`config.mk`:
```
export PLATFORM = ihp-sg13g2
export DESIGN_NAME = tpfu_sequencer_flat
export DESIGN_NICKNAME = d
export VERILOG_FILES = /design/src/rtl/tpfu_pkg.sv /design/src/rtl/tpfu_if.sv /design/src/rtl/tpfu_imem.sv /design/src/rtl/tpfu_sequencer.sv /design/src/flat_wrapper.sv
export SDC_FILE = /design/constraint.sdc
export NUM_CORES = 1
export LEC_CHECK = 0
export BUFFER_PORTS_ARGS = -buffer_cell sg13g2_buf_2
export CORE_MARGIN = 20
export CORE_UTILIZATION = 56
export DETAILED_ROUTE_END_ITERATION = 6
export PLACE_DENSITY = 0.75
export SLEW_MARGIN = 10
export SYNTH_ARGS = -nofsm -noshare
export SYNTH_HDL_FRONTEND = slang
export SYNTH_HIERARCHICAL = 1
export SYNTH_SLANG_ARGS = --single-unit
```
`constraint.sdc`:
```
create_clock -name clk -period 2 [get_ports clk]
set_input_delay 0.1 -clock clk [delete_from_list [all_inputs] [get_ports clk]]
set_output_delay 0.1 -clock clk [all_outputs]
set_load 0.005 [all_outputs]
```
`src/rtl/tpfu_pkg.sv`:
```
// tpfu_pkg: shared constants and types for the TP-FU sequencer slice.
//   INST_W / IMEM_AW / RF_AW  widths of instruction, imem address, regfile address
//   *_MSB / *_LSB             instruction field positions
//   OP_*                      FU opcodes
//   seq_state_t               sequencer FSM state encoding
package tpfu_pkg;

    localparam int INST_W  = 24;
    localparam int IMEM_AW = 4;
    localparam int RF_AW   = 6;

    localparam int OPC_MSB  = 23;
    localparam int OPC_LSB  = 18;
    localparam int DST_MSB  = 17;
    localparam int DST_LSB  = 12;
    localparam int SRC1_MSB = 11;
    localparam int SRC1_LSB = 6;
    localparam int SRC2_MSB = 5;
    localparam int SRC2_LSB = 0;

    localparam logic [5:0] OP_ADD  = 6'h01;
    localparam logic [5:0] OP_SUB  = 6'h02;
    localparam logic [5:0] OP_MUL  = 6'h03;
    localparam logic [5:0] OP_ADDI = 6'h05;
    localparam logic [5:0] OP_SUBI = 6'h06;
    localparam logic [5:0] OP_MULI = 6'h07;

    typedef enum logic [1:0] {
        ST_IDLE  = 2'd0,
        ST_LOAD  = 2'd1,
        ST_ISSUE = 2'd2,
        ST_DRAIN = 2'd3
    } seq_state_t;

endpackage

```
`src/rtl/tpfu_if.sv`:
```
// tpfu_if: sequencer-facing bundle (program port, input stream, regfile write,
// FU issue and result tagging).
//   master  the sequencer itself
//   slave   the environment around it (stream source, FU datapath, host)
interface tpfu_if;
    import tpfu_pkg::*;

    logic               prog_we;
    logic [IMEM_AW-1:0] prog_addr;
    logic [INST_W-1:0]  prog_data;
    logic [IMEM_AW:0]   prog_len;
    logic               prog_err;
    logic               din_valid;
    logic               din_ready;
    logic               rf_we;
    logic [RF_AW-1:0]   rf_waddr;
    logic [RF_AW:0]     n_words;
    logic [INST_W-1:0]  inst;
    logic               inst_v;
    logic               res_v;
    logic [IMEM_AW-1:0] res_idx;
    logic               busy;
    logic               done;

    modport master (
        input  prog_we, prog_addr, prog_data, prog_len, din_valid,
        output prog_err, din_ready, rf_we, rf_waddr, n_words,
               inst, inst_v, res_v, res_idx, busy, done
    );

    modport slave (
        output prog_we, prog_addr, prog_data, prog_len, din_valid,
        input  prog_err, din_ready, rf_we, rf_waddr, n_words,
               inst, inst_v, res_v, res_idx, busy, done
    );

endinterface

```
`src/rtl/tpfu_imem.sv`:
```
// tpfu_imem: 2^IMEM_AW x INST_W instruction memory, one write port, one
// synchronous read port. Contents have no reset so a program survives rst;
// only the read register is cleared.
//   we/waddr/wdata  write port
//   re/raddr        read request, data appears on rdata the next cycle
module tpfu_imem
    import tpfu_pkg::*;
(
    input  logic               clk,
    input  logic               rst,
    input  logic               we,
    input  logic [IMEM_AW-1:0] waddr,
    input  logic [INST_W-1:0]  wdata,
    input  logic               re,
    input  logic [IMEM_AW-1:0] raddr,
    output logic [INST_W-1:0]  rdata
);

    logic [INST_W-1:0] mem [2**IMEM_AW];

    always_ff @(posedge clk) begin
        if (we) mem[waddr] <= wdata;
    end

    always_ff @(posedge clk) begin
        if (rst)     rdata <= '0;
        else if (re) rdata <= mem[raddr];
    end

endmodule

```
`src/rtl/tpfu_sequencer.sv`:
```
// tpfu_sequencer: captures an input burst into the FU regfile, then issues the
// stored program one instruction per cycle and tags FU results.
//   clk, rst  clock, synchronous active-high reset
//   bus       tpfu_if.master (program port, stream, regfile, issue, results)
//
// state    | meaning
// ---------+-----------------------------------------------------------
// ST_IDLE  | ready for a burst; program writes accepted
// ST_LOAD  | burst in progress, words written at the running counter
// ST_ISSUE | pc walks 0..len-1 through the synchronous imem read
// ST_DRAIN | waiting for the last FU result (done), then back to IDLE
module tpfu_sequencer
    import tpfu_pkg::*;
#(
    parameter int FU_LATENCY = 4    // must be >= 2
) (
    input logic    clk,
    input logic    rst,
    tpfu_if.master bus
);

    localparam logic [RF_AW:0]   CNT_FULL = {1'b1, {RF_AW{1'b0}}};
    localparam logic [IMEM_AW:0] LEN_MAX  = {1'b1, {IMEM_AW{1'b0}}};

    seq_state_t         state_q, state_d;
    logic [RF_AW:0]     cnt_q, cnt_d;
    logic [IMEM_AW-1:0] pc_q;
    logic [IMEM_AW:0]   len_q, len_clamped;
    logic [RF_AW:0]     n_words_q;
    logic               din_ready_q, prog_err_q, busy_q, done_q;
    logic               iss_v_q, iss_last_q;
    logic [IMEM_AW-1:0] iss_idx_q;
    logic               wr_fire, pc_last, load_exit;
    logic [INST_W-1:0]  imem_rdata;

    // result delay line: stage FU_LATENCY-1 drives res_v/res_idx
    logic               p_v   [FU_LATENCY];
    logic [IMEM_AW-1:0] p_idx [FU_LATENCY];
    logic               p_last[FU_LATENCY-1];

    assign wr_fire     = bus.din_valid & din_ready_q;
    assign pc_last     = ({1'b0, pc_q} == (len_q - (IMEM_AW+1)'(1)));
    assign load_exit   = (state_q == ST_LOAD) && (state_d == ST_ISSUE);
    assign len_clamped = (bus.prog_len > LEN_MAX) ? LEN_MAX : bus.prog_len;

    always_comb begin
        state_d = state_q;
        case (state_q)
            ST_IDLE:  if (wr_fire) state_d = ST_LOAD;
            ST_LOAD:  if (cnt_q == CNT_FULL || !bus.din_valid) state_d = ST_ISSUE;
            ST_ISSUE: if (len_q == '0 || pc_last) state_d = ST_DRAIN;
            ST_DRAIN: if (done_q) state_d = ST_IDLE;
            default:  state_d = ST_IDLE;
        endcase
    end

    // counter returns to 0 on leaving LOAD so IDLE always writes address 0
    always_comb begin
        cnt_d = cnt_q;
        if (load_exit)    cnt_d = '0;
        else if (wr_fire) cnt_d = cnt_q + (RF_AW+1)'(1);
    end

    always_ff @(posedge clk) begin
        if (rst) begin
            state_q     <= ST_IDLE;
            cnt_q       <= '0;
            pc_q        <= '0;
            len_q       <= '0;
            n_words_q   <= '0;
            din_ready_q <= 1'b0;
            prog_err_q  <= 1'b0;
            busy_q      <= 1'b0;
            done_q      <= 1'b0;
            iss_v_q     <= 1'b0;
            iss_idx_q   <= '0;
            iss_last_q  <= 1'b0;
            for (int k = 0; k < FU_LATENCY; k++) begin
                p_v[k]   <= 1'b0;
                p_idx[k] <= '0;
            end
            for (int k = 0; k < FU_LATENCY-1; k++) p_last[k] <= 1'b0;
        end else begin
            state_q     <= state_d;
            cnt_q       <= cnt_d;
            busy_q      <= (state_d != ST_IDLE);
            // drop ready the cycle after the 64th write, before LOAD exits
            din_ready_q <= (state_d == ST_IDLE) ||
                           (state_d == ST_LOAD && cnt_d != CNT_FULL);
            prog_err_q  <= bus.prog_we && (state_q != ST_IDLE);

            if (load_exit) begin
                n_words_q <= cnt_q;
                len_q     <= len_clamped;
            end

            if (state_q == ST_ISSUE) begin
                pc_q <= (state_d == ST_DRAIN) ? '0 : pc_q + (IMEM_AW)'(1);
            end

            iss_v_q <= (state_q == ST_ISSUE) && (len_q != '0);
            if (state_q == ST_ISSUE) begin
                iss_idx_q  <= pc_q;
                iss_last_q <= pc_last;
            end

            p_v[0]    <= iss_v_q;
            p_idx[0]  <= iss_idx_q;
            p_last[0] <= iss_v_q & iss_last_q;
            for (int k = 1; k < FU_LATENCY; k++) begin
                p_v[k]   <= p_v[k-1];
                p_idx[k] <= p_idx[k-1];
            end
            for (int k = 1; k < FU_LATENCY-1; k++) p_last[k] <= p_last[k-1];

            // registered so it lands with the last res_v; empty program
            // pulses it straight out of ISSUE
            done_q <= p_last[FU_LATENCY-2] |
                      ((state_q == ST_ISSUE) && (len_q == '0));
        end
    end

    tpfu_imem u_imem (
        .clk   (clk),
        .rst   (rst),
        .we    (bus.prog_we && (state_q == ST_IDLE)),
        .waddr (bus.prog_addr),
        .wdata (bus.prog_data),
        .re    ((state_q == ST_ISSUE) && (len_q != '0)),
        .raddr (pc_q),
        .rdata (imem_rdata)
    );

    assign bus.din_ready = din_ready_q;
    assign bus.rf_we     = wr_fire;
    assign bus.rf_waddr  = cnt_q[RF_AW-1:0];
    assign bus.n_words   = n_words_q;
    assign bus.prog_err  = prog_err_q;
    assign bus.inst      = imem_rdata;
    assign bus.inst_v    = iss_v_q;
    assign bus.res_v     = p_v[FU_LATENCY-1];
    assign bus.res_idx   = p_idx[FU_LATENCY-1];
    assign bus.busy      = busy_q;
    assign bus.done      = done_q;

endmodule

```
`src/flat_wrapper.sv`:
```
// flat-port wrapper written by rule: the top's interface ports become plain ports
module tpfu_sequencer_flat import tpfu_pkg::*;
#(
    parameter int FU_LATENCY = 4                   
)
  (clk, rst, bus_prog_we, bus_prog_addr, bus_prog_data, bus_prog_len, bus_din_valid, bus_prog_err, bus_din_ready, bus_rf_we, bus_rf_waddr, bus_n_words, bus_inst, bus_inst_v, bus_res_v, bus_res_idx, bus_busy, bus_done);
  tpfu_if bus_i ();
  input logic clk;
  input logic rst;
  input wire logic [$bits(bus_i.prog_we)-1:0] bus_prog_we;
  input wire logic [$bits(bus_i.prog_addr)-1:0] bus_prog_addr;
  input wire logic [$bits(bus_i.prog_data)-1:0] bus_prog_data;
  input wire logic [$bits(bus_i.prog_len)-1:0] bus_prog_len;
  input wire logic [$bits(bus_i.din_valid)-1:0] bus_din_valid;
  output wire logic [$bits(bus_i.prog_err)-1:0] bus_prog_err;
  output wire logic [$bits(bus_i.din_ready)-1:0] bus_din_ready;
  output wire logic [$bits(bus_i.rf_we)-1:0] bus_rf_we;
  output wire logic [$bits(bus_i.rf_waddr)-1:0] bus_rf_waddr;
  output wire logic [$bits(bus_i.n_words)-1:0] bus_n_words;
  output wire logic [$bits(bus_i.inst)-1:0] bus_inst;
  output wire logic [$bits(bus_i.inst_v)-1:0] bus_inst_v;
  output wire logic [$bits(bus_i.res_v)-1:0] bus_res_v;
  output wire logic [$bits(bus_i.res_idx)-1:0] bus_res_idx;
  output wire logic [$bits(bus_i.busy)-1:0] bus_busy;
  output wire logic [$bits(bus_i.done)-1:0] bus_done;
  assign bus_i.prog_we = bus_prog_we;
  assign bus_i.prog_addr = bus_prog_addr;
  assign bus_i.prog_data = bus_prog_data;
  assign bus_i.prog_len = bus_prog_len;
  assign bus_i.din_valid = bus_din_valid;
  assign bus_prog_err = bus_i.prog_err;
  assign bus_din_ready = bus_i.din_ready;
  assign bus_rf_we = bus_i.rf_we;
  assign bus_rf_waddr = bus_i.rf_waddr;
  assign bus_n_words = bus_i.n_words;
  assign bus_inst = bus_i.inst;
  assign bus_inst_v = bus_i.inst_v;
  assign bus_res_v = bus_i.res_v;
  assign bus_res_idx = bus_i.res_idx;
  assign bus_busy = bus_i.busy;
  assign bus_done = bus_i.done;
  tpfu_sequencer #(.FU_LATENCY(FU_LATENCY)) u_core (.clk(clk), .rst(rst), .bus(bus_i));
endmodule
```
==> summary.txt, run 1 <==
Clock tree
  • Cts bufs inserted: 76
  • H-tree depth: 4
  • Cts hold-fix bufs: 32
  • Clock sink count: 466
  • Postcts setup bufs: 0
  • Root buffer cell: buf_8
  • Clk pin slew, worst setup/hold paths: 0.02 ns
  • CTS tree: built
  • Resized cells post-CTS: 0
  • Worst-skew pair later-pin latency: 0.40 ns
  • Max Buffers Root-to-Sink: 3

Route
  • DR vias/cell: 5.84
  • Final wirelength: 75,000 um
  • DR DRC count: 0
  • Routed wl Metal3: 32,900 um
  • Metal4 wire len: 1720 um
  • DR pass1 iterations: 5
  • Via Count: 14,986
  • Per-cell routed wire length: 29.2 um
  • Antenna-violating nets left: 0
  • Drt initial violations: 692
  • Metal2 Routed Length: 40,300 um

Worst setup path
  • RR Endpoint: u_core/u_imem/rdata[11]$_SDFFE_PP0P_
  • Worst path arrival time: 2.06 ns
  • CP top delay family: simple AND/OR/NAND/NOR gates
  • Max incr delay on CP: 0.39 ns
  • R2r setup slk: 0.21 ns
  • Worst setup SP type: flop
  • Setup CP Type: flop to flop
  • CP Max Fanout: 8
  • Critical path buffers and inverters: 2
  • R2r startpoint: u_core/len_q[0]$_SDFFE_PP0P_
  • Crit path cell chain: nor4_1, a21oi_1, buf_1, nor2_1, buf_2, nand2_1, nand3_1
  • R2R cell count: 7
  • Crit-path slowest cell: nor2_1
  • WP data required: 2.27 ns
  • Kind of end point of the critical path: flop

Yosys
  • Synth area leader: dfrbpq_1
  • Mapped Cells: 1,854
  • Predominant post-synthesis flop cell: dfrbpq_1
  • Post-Syn Area: 40,900 sq um
  • Cell variety after synth: 37
  • Syn avg cell area: 22.1 sq um
  • Synth area leaders: dfrbpq_1 (56%), mux2_1 (14%), nand2b_1 (4.4%)
  • Area share of the largest cell type after synthesis: 0.558
  • Synth warn: 6
  • #FFs+latches synth: 466
  • Sequential element share of the synthesized area: 0.558

Final layout
  • Share of layout cells above drive strength 1: 0.118
  • Layout area overhead: 16.8%
  • Antenna cells: 0
  • Most frequent cells in the layout: dfrbpq_1 (466), tiehi (466), mux2_1 (320)
  • Design area: 47,800 sq um
  • Net count, final: 2,597
  • Fill count: 3,199

STA
  • Clock skew: 0.00609 ns
  • Setup TNS: 0 ns
  • Slew Limit Fails: 0
  • Final worst-path cycle share: 0.897
  • WHS: 0.0345 ns
  • Worst relative slew slack: 0.752
  • Pins over their fanout limit: 1
  • Fin worst setup slack: 0.206 ns
  • Setup Viol. Count Final: 0
  • Worst slew pin tran: 0.622 ns
  • RSZ-0062 raised after global routing: false
  • Minimum clock period: 1.79 ns
  • Fmax: 557 MHz
  • Final-report hold violation count: 0

Power
  • Maximum vdd drop: 14.3 mV
  • Leakage: 1820 nW
  • Power per cell area: 573 nW/um^2

GRT
  • GR Util All Layers: 0.101
  • Initial antenna violation count: 0
  • Largest net degree at the start of global routing: 17
  • Vias in the first global route: 15,680
  • GRT overflow: 0
  • Global-route wire length before repair: 115,000 um

Run
  • Max cap viols: 0

Status
  • Status: finished with violations
  • Failing checks: max-fanout violations

Die
  • I/O pins: 85
  • Die span in x: 310 um
  • Die area: 96,200 sq um
  • Die H: 310 um
  • Core area: 71,400 sq um
  • Rows: 70
  • TAP cells: 0
  • Initial Util: 0.573

Place
  • Gpl congestion: 0.508
  • Post-DP HPWL: 54,900 um
  • Dpl ws: 0.236 ns
  • Dpl cell area: 43,500 sq um
  • Port buffer count: 84

Worst hold path
  • Hold Crit Class: input port to flop
  • Worst hold path startpoint: rst
  • Hold Path Cell Cnt: 3
  • WHS Endpoint: u_core/p_last[0][1]$_SDFF_PP0_
## metrics by stage
step / util / power (mW) / instances
2_1_floorplan: - / 18.0 / 2318
3_3_place_gp: 0.610 / 18.4 / 2450
3_5_place_dp: 0.610 / 18.6 / 2450
4_1_cts: 0.669 / 27.4 / 2564
5_1_grt: 0.669 / 28.2 / 2564
6_report: 0.669 / 27.4 / 2564
## worst register-to-register path: cells and delay by family, from the launching register on
kind                   cells  stage delay, ns
AO/OA/AOI/OAI              1            0.19
flip-flops                 1            0.21
buffers and inverters      2            0.40
AND/OR/NAND/NOR            4            0.87
## flip-flops by register name (all words and copies together), names as in the netlist
register / cells
u_core/iss_last_q: 1
u_core/len_q: 5
u_core/iss_idx_q: 4
u_core/p_last: 3
u_core/bus.inst_v: 1
u_core/pc_q: 4
u_core/bus.din_ready: 1
u_core/bus.prog_err: 1
u_core/bus.done: 1
u_core/bus.n_words: 7
u_core/u_imem/rdata: 24
u_core/p_idx: 16
u_core/bus.busy: 1
u_core/u_imem/mem: 384
u_core/state_q: 2
u_core/cnt_q: 7
u_core/p_v: 4
## worst max-delay path by stage
stage / depth (start not counted) / to / slack (ns) / startpoint
after floorplan: 8 / u_core/u_imem/rdata[20]$_SDFFE_PP0P_ / 0.78 / u_core/len_q[0]$_SDFFE_PP0P_
after global placement: 7 / u_core/u_imem/rdata[0]$_SDFFE_PP0P_ / 0.26 / u_core/len_q[0]$_SDFFE_PP0P_
after detailed placement: 7 / u_core/u_imem/rdata[18]$_SDFFE_PP0P_ / 0.24 / u_core/len_q[0]$_SDFFE_PP0P_
after CTS: 7 / u_core/u_imem/rdata[18]$_SDFFE_PP0P_ / 0.19 / u_core/len_q[0]$_SDFFE_PP0P_
after global routing: 7 / u_core/u_imem/rdata[18]$_SDFFE_PP0P_ / 0.007 / u_core/len_q[0]$_SDFFE_PP0P_
final: 7 / u_core/u_imem/rdata[11]$_SDFFE_PP0P_ / 0.21 / u_core/len_q[0]$_SDFFE_PP0P_
## cell usage after synthesis (6+ instances only)
| library cell | n |
|---|---|
| dfrbpq_1 | 466 |
| mux2_1 | 320 |
| nand2b_1 | 197 |
| o21ai_1 | 148 |
| nand2_1 | 109 |
| nand3_1 | 107 |
| a22oi_1 | 75 |
| buf_8 | 71 |
| buf_1 | 67 |
| mux2_2 | 64 |
| nand4_1 | 30 |
| nor2b_1 | 28 |
| buf_4 | 26 |
| nor2_1 | 26 |
| a21oi_1 | 25 |
| buf_16 | 20 |
| and2_1 | 9 |
| buf_2 | 9 |
| inv_1 | 9 |
| xnor2_1 | 6 |
## cell type report
type | instances | area, sq um | share of cell area
Inverter | 9 | 49.0 | 0.00103
Clock buffer | 82 | 3700 | 0.0774
Timing Repair Buffer | 357 | 3330 | 0.0697
Tie cell | 466 | 3380 | 0.0708
Sequential cell | 466 | 22800 | 0.478
Multi-Input combinational cell | 1184 | 14500 | 0.303
## kinds of logic (layout without fill, tap and decap cells)
family / after synthesis / in the layout / share of synthesized area
xor+xnor: 11 / 11 / 0.00391
compound gates: 253 / 253 / 0.0600
buf+inv: 202 / 448 / 0.0875
flops: 466 / 466 / 0.558
mux: 384 / 384 / 0.173
other cells: 2 / 466 / 0.000355
simple gates: 536 / 536 / 0.117
## power breakdown
part	internal (mW)	total, mW	switching (mW)
clock network	5.92	8.75	2.84
logic	1.64	2.50	0.864
registers	15.4	16.1	0.740
total	22.9	27.4	4.44
## per-layer routing
layer   part of all wire  vias up  global-route usage
Metal1                 -     7770                   -
Metal2              0.54     6925               0.252
Metal3              0.44      289               0.160
Metal4             0.023        2            0.000791
Metal5          0.000080        -                   0
Power figures use the tool's default switching activity.
==> inputs of run 2 (changes only) <==
--- a/config.mk
+++ b/config.mk
@@ -9,7 +9,7 @@
 export CORE_MARGIN = 20
 export CORE_UTILIZATION = 56
 export DETAILED_ROUTE_END_ITERATION = 6
-export PLACE_DENSITY = 0.75
+export PLACE_DENSITY = 0.73
 export SLEW_MARGIN = 10
 export SYNTH_ARGS = -nofsm -noshare
 export SYNTH_HDL_FRONTEND = slang
==> run 2 against run 1 <==
The run still ends with max-fanout violations unresolved. Cell count increased by 0.47%. Critical path depth stayed put. Clock-buffer cell count is the same. Die area unchanged. Non-clock buffer count increased by 12. Largest cell class unchanged. Highest routed layer is now Metal4.
==> summary.txt, run 2 (synthesis gave the netlist of run 1 again) <==
Route
  • DR pass1 iterations: 5
  • Antenna-violating nets left: 0
  • Via Count: 14,841
  • Per-cell routed wire length: 28.7 um
  • DR vias/cell: 5.76
  • Drt initial violations: 729
  • Final wirelength: 74,100 um
  • DR DRC count: 0

STA
  • Setup Viol. Count Final: 0
  • Fin worst setup slack: 0.228 ns
  • Slew Limit Fails: 0
  • Final-report hold violation count: 0
  • WHS: 0.0798 ns
  • Pins over their fanout limit: 1
  • Worst slew pin tran: 0.413 ns
  • RSZ-0062 raised after global routing: false
  • Final worst-path cycle share: 0.886
  • Setup TNS: 0 ns
  • Fmax: 564 MHz
  • Worst relative slew slack: 0.835
  • Clock skew: 0.00758 ns
  • Minimum clock period: 1.77 ns

Worst setup path
  • CP top delay family: buffers and inverters
  • R2r startpoint: u_core/cnt_q[2]$_SDFF_PP0_
  • R2r setup slk: 0.23 ns
  • R2R cell count: 7
  • RR Endpoint: u_core/len_q[1]$_SDFFE_PP0P_
  • CP Max Fanout: 8
  • Critical path buffers and inverters: 2
  • Setup CP Type: flop to flop
  • WP data required: 2.27 ns
  • Worst setup SP type: flop
  • Max incr delay on CP: 0.42 ns
  • Kind of end point of the critical path: flop
  • Crit-path slowest cell: dlygate4sd3_1
  • Crit path cell chain: nor4_2, nand3_1, a21oi_2, buf_1, nand3b_1, dlygate4sd3_1, a21oi_1
  • Worst path arrival time: 2.04 ns

Final layout
  • Share of layout cells above drive strength 1: 0.113
  • Largest register FFs: 384
  • Design area: 47,700 sq um
  • Largest registers: u_core/u_imem/mem: 384 flops, u_core/u_imem/rdata: 24 flops, u_core/p_idx: 16 flops
  • Final Core Density: 0.669
  • Layout area overhead: 16.7%
  • Net count, final: 2,609
  • Most frequent cells in the layout: dfrbpq_1 (466), tiehi (466), mux2_1 (320)
  • Antenna cells: 0
  • Most flop-heavy register: u_core/u_imem/mem

Die
  • Die area: 96,200 sq um
  • Die H: 310 um
  • Die span in x: 310 um
  • Rows: 70
  • Core area: 71,400 sq um
  • Initial Util: 0.573
  • I/O pins: 85
  • TAP cells: 0

GRT
  • Global routing usage on Metal4: 0.00184
  • Initial antenna violation count: 0
  • GR Util All Layers: 0.0992
  • GR peak layer: Metal2
  • Metal2 Usage GRT: 0.247
  • Vias in the first global route: 15,706
  • Global-route wire length before repair: 113,000 um
  • GR Util Metal3: 0.158
  • GRT overflow: 0
  • Largest net degree at the start of global routing: 17

Run
  • Max cap viols: 0

Status
  • Failing checks: max-fanout violations
  • Status: finished with violations

Power
  • Internal power: 22.9 mW
  • P_sw: 4.44 mW
  • Sw Share: 0.162
  • Power per cell area: 573 nW/um^2
  • Leakage: 1820 nW
  • Logic pwr share: 0.092
  • Clock power share: 0.320
  • Sequential share of power: 0.588
  • Maximum vdd drop: 7.32 mV

Place
  • Dpl ws: 0.280 ns
  • Dpl cell area: 43,400 sq um
  • Port buffer count: 84
  • Gpl congestion: 0.509
  • Post-DP HPWL: 55,000 um

Worst hold path
  • Worst hold path startpoint: bus_prog_addr[3]
  • Hold Path Cell Cnt: 3
  • Hold Crit Class: input port to flop
  • WHS Endpoint: u_core/u_imem/mem[0][2]$_DFFE_PP_

Clock tree
  • Root buffer cell: buf_8
  • Max Buffers Root-to-Sink: 3
  • Cts bufs inserted: 76
  • Clk pin slew, worst setup/hold paths: 0.02 ns
  • Clock sink count: 466
  • CTS tree: built
  • H-tree depth: 4
  • Worst-skew pair later-pin latency: 0.41 ns
run 2: changes by cell type in the layout (fill, tap and decap cells not counted), sizes merged:
cell	before	now
buf	407	416
dlygate4sd3	32	35
run 2: final cells by class:
class | count | area (sq um)
Tie cell | 466 | 3380
Timing Repair Buffer | 369 | 3290
Inverter | 9 | 49.0
Sequential cell | 466 | 22800
Fill cell | 3218 | 23700
Clock buffer | 82 | 3700
Multi-Input combinational cell | 1184 | 14500
run 2: stage by stage:
step	cells	power, mW
2_1_floorplan	2318	18.0
6_report	2576	27.4
3_3_place_gp	2458	18.5
4_1_cts	2575	27.4
3_5_place_dp	2458	18.6
5_1_grt	2576	28.1
run 2: worst max path at each step:
stage                                       from                                    to  cells past startpoint
finish                u_core/cnt_q[2]$_SDFF_PP0_          u_core/len_q[1]$_SDFFE_PP0P_                      7
global route          u_core/cnt_q[2]$_SDFF_PP0_          u_core/len_q[1]$_SDFFE_PP0P_                      7
CTS                   u_core/cnt_q[2]$_SDFF_PP0_          u_core/len_q[0]$_SDFFE_PP0P_                      7
detailed placement  u_core/state_q[0]$_SDFF_PP0_   u_core/u_imem/mem[15][12]$_DFFE_PP_                      7
global placement    u_core/state_q[0]$_SDFF_PP0_    u_core/u_imem/mem[15][9]$_DFFE_PP_                      7
floorplan           u_core/len_q[0]$_SDFFE_PP0P_  u_core/u_imem/rdata[20]$_SDFFE_PP0P_                      8
run 2: worst reg2reg max path, stage by stage, from the launching register on:
cell	delay (ns)
dfrbpq_1	0.24
nor4_2	0.21
nand3_1	0.16
a21oi_2	0.19
buf_1	0.19
nand3b_1	0.12
dlygate4sd3_1	0.42
a21oi_1	0.11
run 2: power by group through the flow:
stage,clock [mW],combinational [mW],sequential [mW]
global placement,0,2.35,16.1
floorplan,0,2.13,15.9
CTS,8.81,2.50,16.1
detailed placement,0,2.42,16.2
finish,8.75,2.52,16.1
global route,9.16,2.74,16.2
run 2: per-layer routing:
metal	vias up	wire, um
Metal3	277	32400
Metal4	0	1710
Metal5	-	0
Metal2	6778	39900
Metal1	7786	-
run 2: repair_timing:
item                       in CTS  in global routing
hold buffers                   35                  0
hold endpoints to repair       89                  0
setup buffers                   0                  1
setup endpoints to repair       0                  2
resized for setup               0                  1
==> inputs of run 3 (changes only) <==
--- a/config.mk
+++ b/config.mk
@@ -9,9 +9,8 @@
 export CORE_MARGIN = 20
 export CORE_UTILIZATION = 56
 export DETAILED_ROUTE_END_ITERATION = 6
-export PLACE_DENSITY = 0.73
+export PLACE_DENSITY = 0.74
 export SLEW_MARGIN = 10
 export SYNTH_ARGS = -nofsm -noshare
 export SYNTH_HDL_FRONTEND = slang
-export SYNTH_HIERARCHICAL = 1
 export SYNTH_SLANG_ARGS = --single-unit
==> run 3 against run 2 <==
The flow still finishes with violations (max-fanout violations). Critical path type unchanged. Flip-flop and latch count unchanged. Worst hold slack got worse by 0.019 ns. Utilization grew 1.1 points.
==> summary.txt, run 3 <==
GRT
  • Global-route wire length before repair: 107,000 um
  • Global routing usage on Metal4: 0.0000917
  • Largest net degree at the start of global routing: 17
  • GR Util Metal3: 0.160
  • Metal2 Usage GRT: 0.238
  • GR peak layer: Metal2
  • GRT overflow: 0
  • Vias in the first global route: 14,457
  • Initial antenna violation count: 0
  • GR Util All Layers: 0.0977

STA
  • Slew Limit Fails: 0
  • Final-report hold violation count: 0
  • Final worst-path cycle share: 0.847
  • Worst slew pin tran: 0.509 ns
  • Setup Viol. Count Final: 0
  • Worst relative slew slack: 0.797
  • Setup TNS: 0 ns
  • Pins over their fanout limit: 1
  • RSZ-0062 raised after global routing: false
  • Clock skew: 0.00673 ns
  • Minimum clock period: 1.69 ns
  • Fmax: 591 MHz
  • Fin worst setup slack: 0.307 ns

Die
  • Core area: 69,000 sq um
  • Initial Util: 0.569
  • I/O pins: 85
  • TAP cells: 0
  • Die H: 305 um
  • Rows: 69
  • Die span in x: 305 um
  • Die area: 92,900 sq um

Worst hold path
  • Hold Crit Class: input port to flop

Clock tree
  • Cts bufs inserted: 76
  • Worst-skew pair later-pin latency: 0.40 ns
  • Max Buffers Root-to-Sink: 3
  • Root buffer cell: buf_8
  • H-tree depth: 4
  • CTS tree: built
  • Postcts setup bufs: 0
  • Clock sink count: 466
  • Clk pin slew, worst setup/hold paths: 0.02 ns
  • Resized cells post-CTS: 0

Final layout
  • Final Non-Filler Cells: 2,246
  • Share of layout cells above drive strength 1: 0.0984
  • Largest register FFs: 384
  • Layout area overhead: 19.4%
  • Fill count: 2,928
  • Most frequent cells in the layout: dfrbpq_1 (466), tiehi (466), mux2_1 (408)
  • Antenna cells: 0
  • Largest registers: u_core.u_imem.mem: 384 flops, u_core.u_imem.rdata: 24 flops, u_core.p_idx: 16 flops
  • Net count, final: 2,279
  • Most flop-heavy register: u_core.u_imem.mem

Status
  • Failing checks: max-fanout violations
  • Status: finished with violations

Route
  • Final wirelength: 69,500 um
  • Drt initial violations: 592
  • Antenna-violating nets left: 0
  • DR pass1 iterations: 5
  • DR DRC count: 0
  • Per-cell routed wire length: 30.9 um
  • Via Count: 13,308
  • DR vias/cell: 5.93

Yosys
  • Synth top cells by count: dfrbpq_1 (466), mux2_1 (408), buf_1 (91), nand2_1 (72)
  • Most numerous cell in the Yosys netlist: dfrbpq_1
  • Cell variety after synth: 36
  • Sequential element share of the synthesized area: 0.581
  • Post-Syn Area: 39,300 sq um
  • #FFs+latches synth: 466
  • Syn avg cell area: 25.0 sq um
  • Area share of the largest cell type after synthesis: 0.581
  • Synth warn: 2
  • Synth area leaders: dfrbpq_1 (58%), mux2_1 (19%), mux4_1 (6.7%)
  • Synth area leader: dfrbpq_1
  • Predominant post-synthesis flop cell: dfrbpq_1
  • Mapped Cells: 1,574

Worst setup path
  • CP Max Fanout: 7
  • Setup CP Type: flop to flop
  • Worst path arrival time: 1.97 ns
  • Worst setup SP type: flop
  • WP data required: 2.28 ns
  • Kind of end point of the critical path: flop

Place
  • Placed Instances: 2,133
  • Port buffer count: 84
  • Dpl ws: 0.321 ns
  • Gpl congestion: 0.491
  • Post-DP HPWL: 50,800 um

Power
  • Total power: 27.0 mW
  • Leakage: 1740 nW
  • Power per cell area: 576 nW/um^2
  • Maximum vdd drop: 33.4 mV

Run
  • Max cap viols: 0
[run 3: cell types whose count changed after synthesis, moves of 23 or more]
cell	delta
nand2_1	-37
mux4_1	+69
buf_2	+23
a22oi_1	-36
mux2_2	-64
o21ai_1	-103
nand3_1	-94
buf_1	+24
nand2b_1	-177
nand4_1	-29
a21oi_1	+44
buf_8	-32
mux2_1	+88
[run 3: layout make-up]
class	count	area [sq um]	share of cell area
clock buffers	82	3700	0.0788
inverters	5	29.0	0.000619
multi-input cells	908	14000	0.299
flip-flops and latches	466	22800	0.487
tie cells	466	3380	0.0721
repair buffers	319	2920	0.0622
[run 3: final timing paths]
path | from | end | slack [ns] | cells after the start
worst min-delay path | bus_prog_addr[2] | u_core.u_imem.mem[7][11]$_DFFE_PP_ | 0.06 | 4
worst min register to register | u_core.p_idx[0][4]$_SDFF_PP0_ | u_core.p_idx[0][8]$_SDFF_PP0_ | 0.26 | 1
worst max-delay path | u_core.state_q[0]$_SDFF_PP0_ | u_core.u_imem.mem[1][17]$_DFFE_PP_ | 0.31 | 6
worst max register to register | u_core.state_q[0]$_SDFF_PP0_ | u_core.u_imem.mem[1][17]$_DFFE_PP_ | 0.31 | 6
[run 3: kinds of logic after synthesis]
logic type,count (synthesis),share of synthesized area
muxes,477,0.255
xor gates and xnor gates,10,0.00370
buffers and inverters,199,0.0610
other,1,0.000185
DFF,466,0.581
AOI/OAI and AO/OA,165,0.0415
and+or+nand+nor,256,0.0570
[run 3: critical path, stage by stage (launching register included)]
cell      delay [ns]
dfrbpq_1        0.24
nor2_2          0.17
nand2_2         0.12
nor3_2          0.14
nand3b_1        0.42
buf_1           0.29
mux2_1          0.19
[run 3: report_power, final]
part	switching [mW]	total [mW]	internal (mW)
Clock	2.82	8.73	5.92
Combinational	0.758	2.26	1.50
Sequential	0.711	16.0	15.3
[run 3: timing repair]
| item | CTS | global route |
|---|---|---|
| hold buffers | 31 | 0 |
| endpoints found under the hold margin | 64 | 0 |
| endpoints found under the setup margin | 0 | 0 |
[run 3: layer usage]
metal / up-vias / share of wire / routed length (um)
Metal1: 6903 / - / -
Metal2: 6190 / 0.53 / 37100
Metal3: 211 / 0.45 / 31200
Metal4: 4 / 0.017 / 1150
Metal5: - / 0.00016 / 11
[run 3: stage by stage]
step,hold WS (ns),util,cell area (sq um)
finish,0.0608,0.680,46900
global route,0.0347,0.680,46900
CTS,0.0204,0.680,46900
detailed placement,0.250,0.619,42700
global placement,0.248,0.619,42700
floorplan,0.188,-,42700
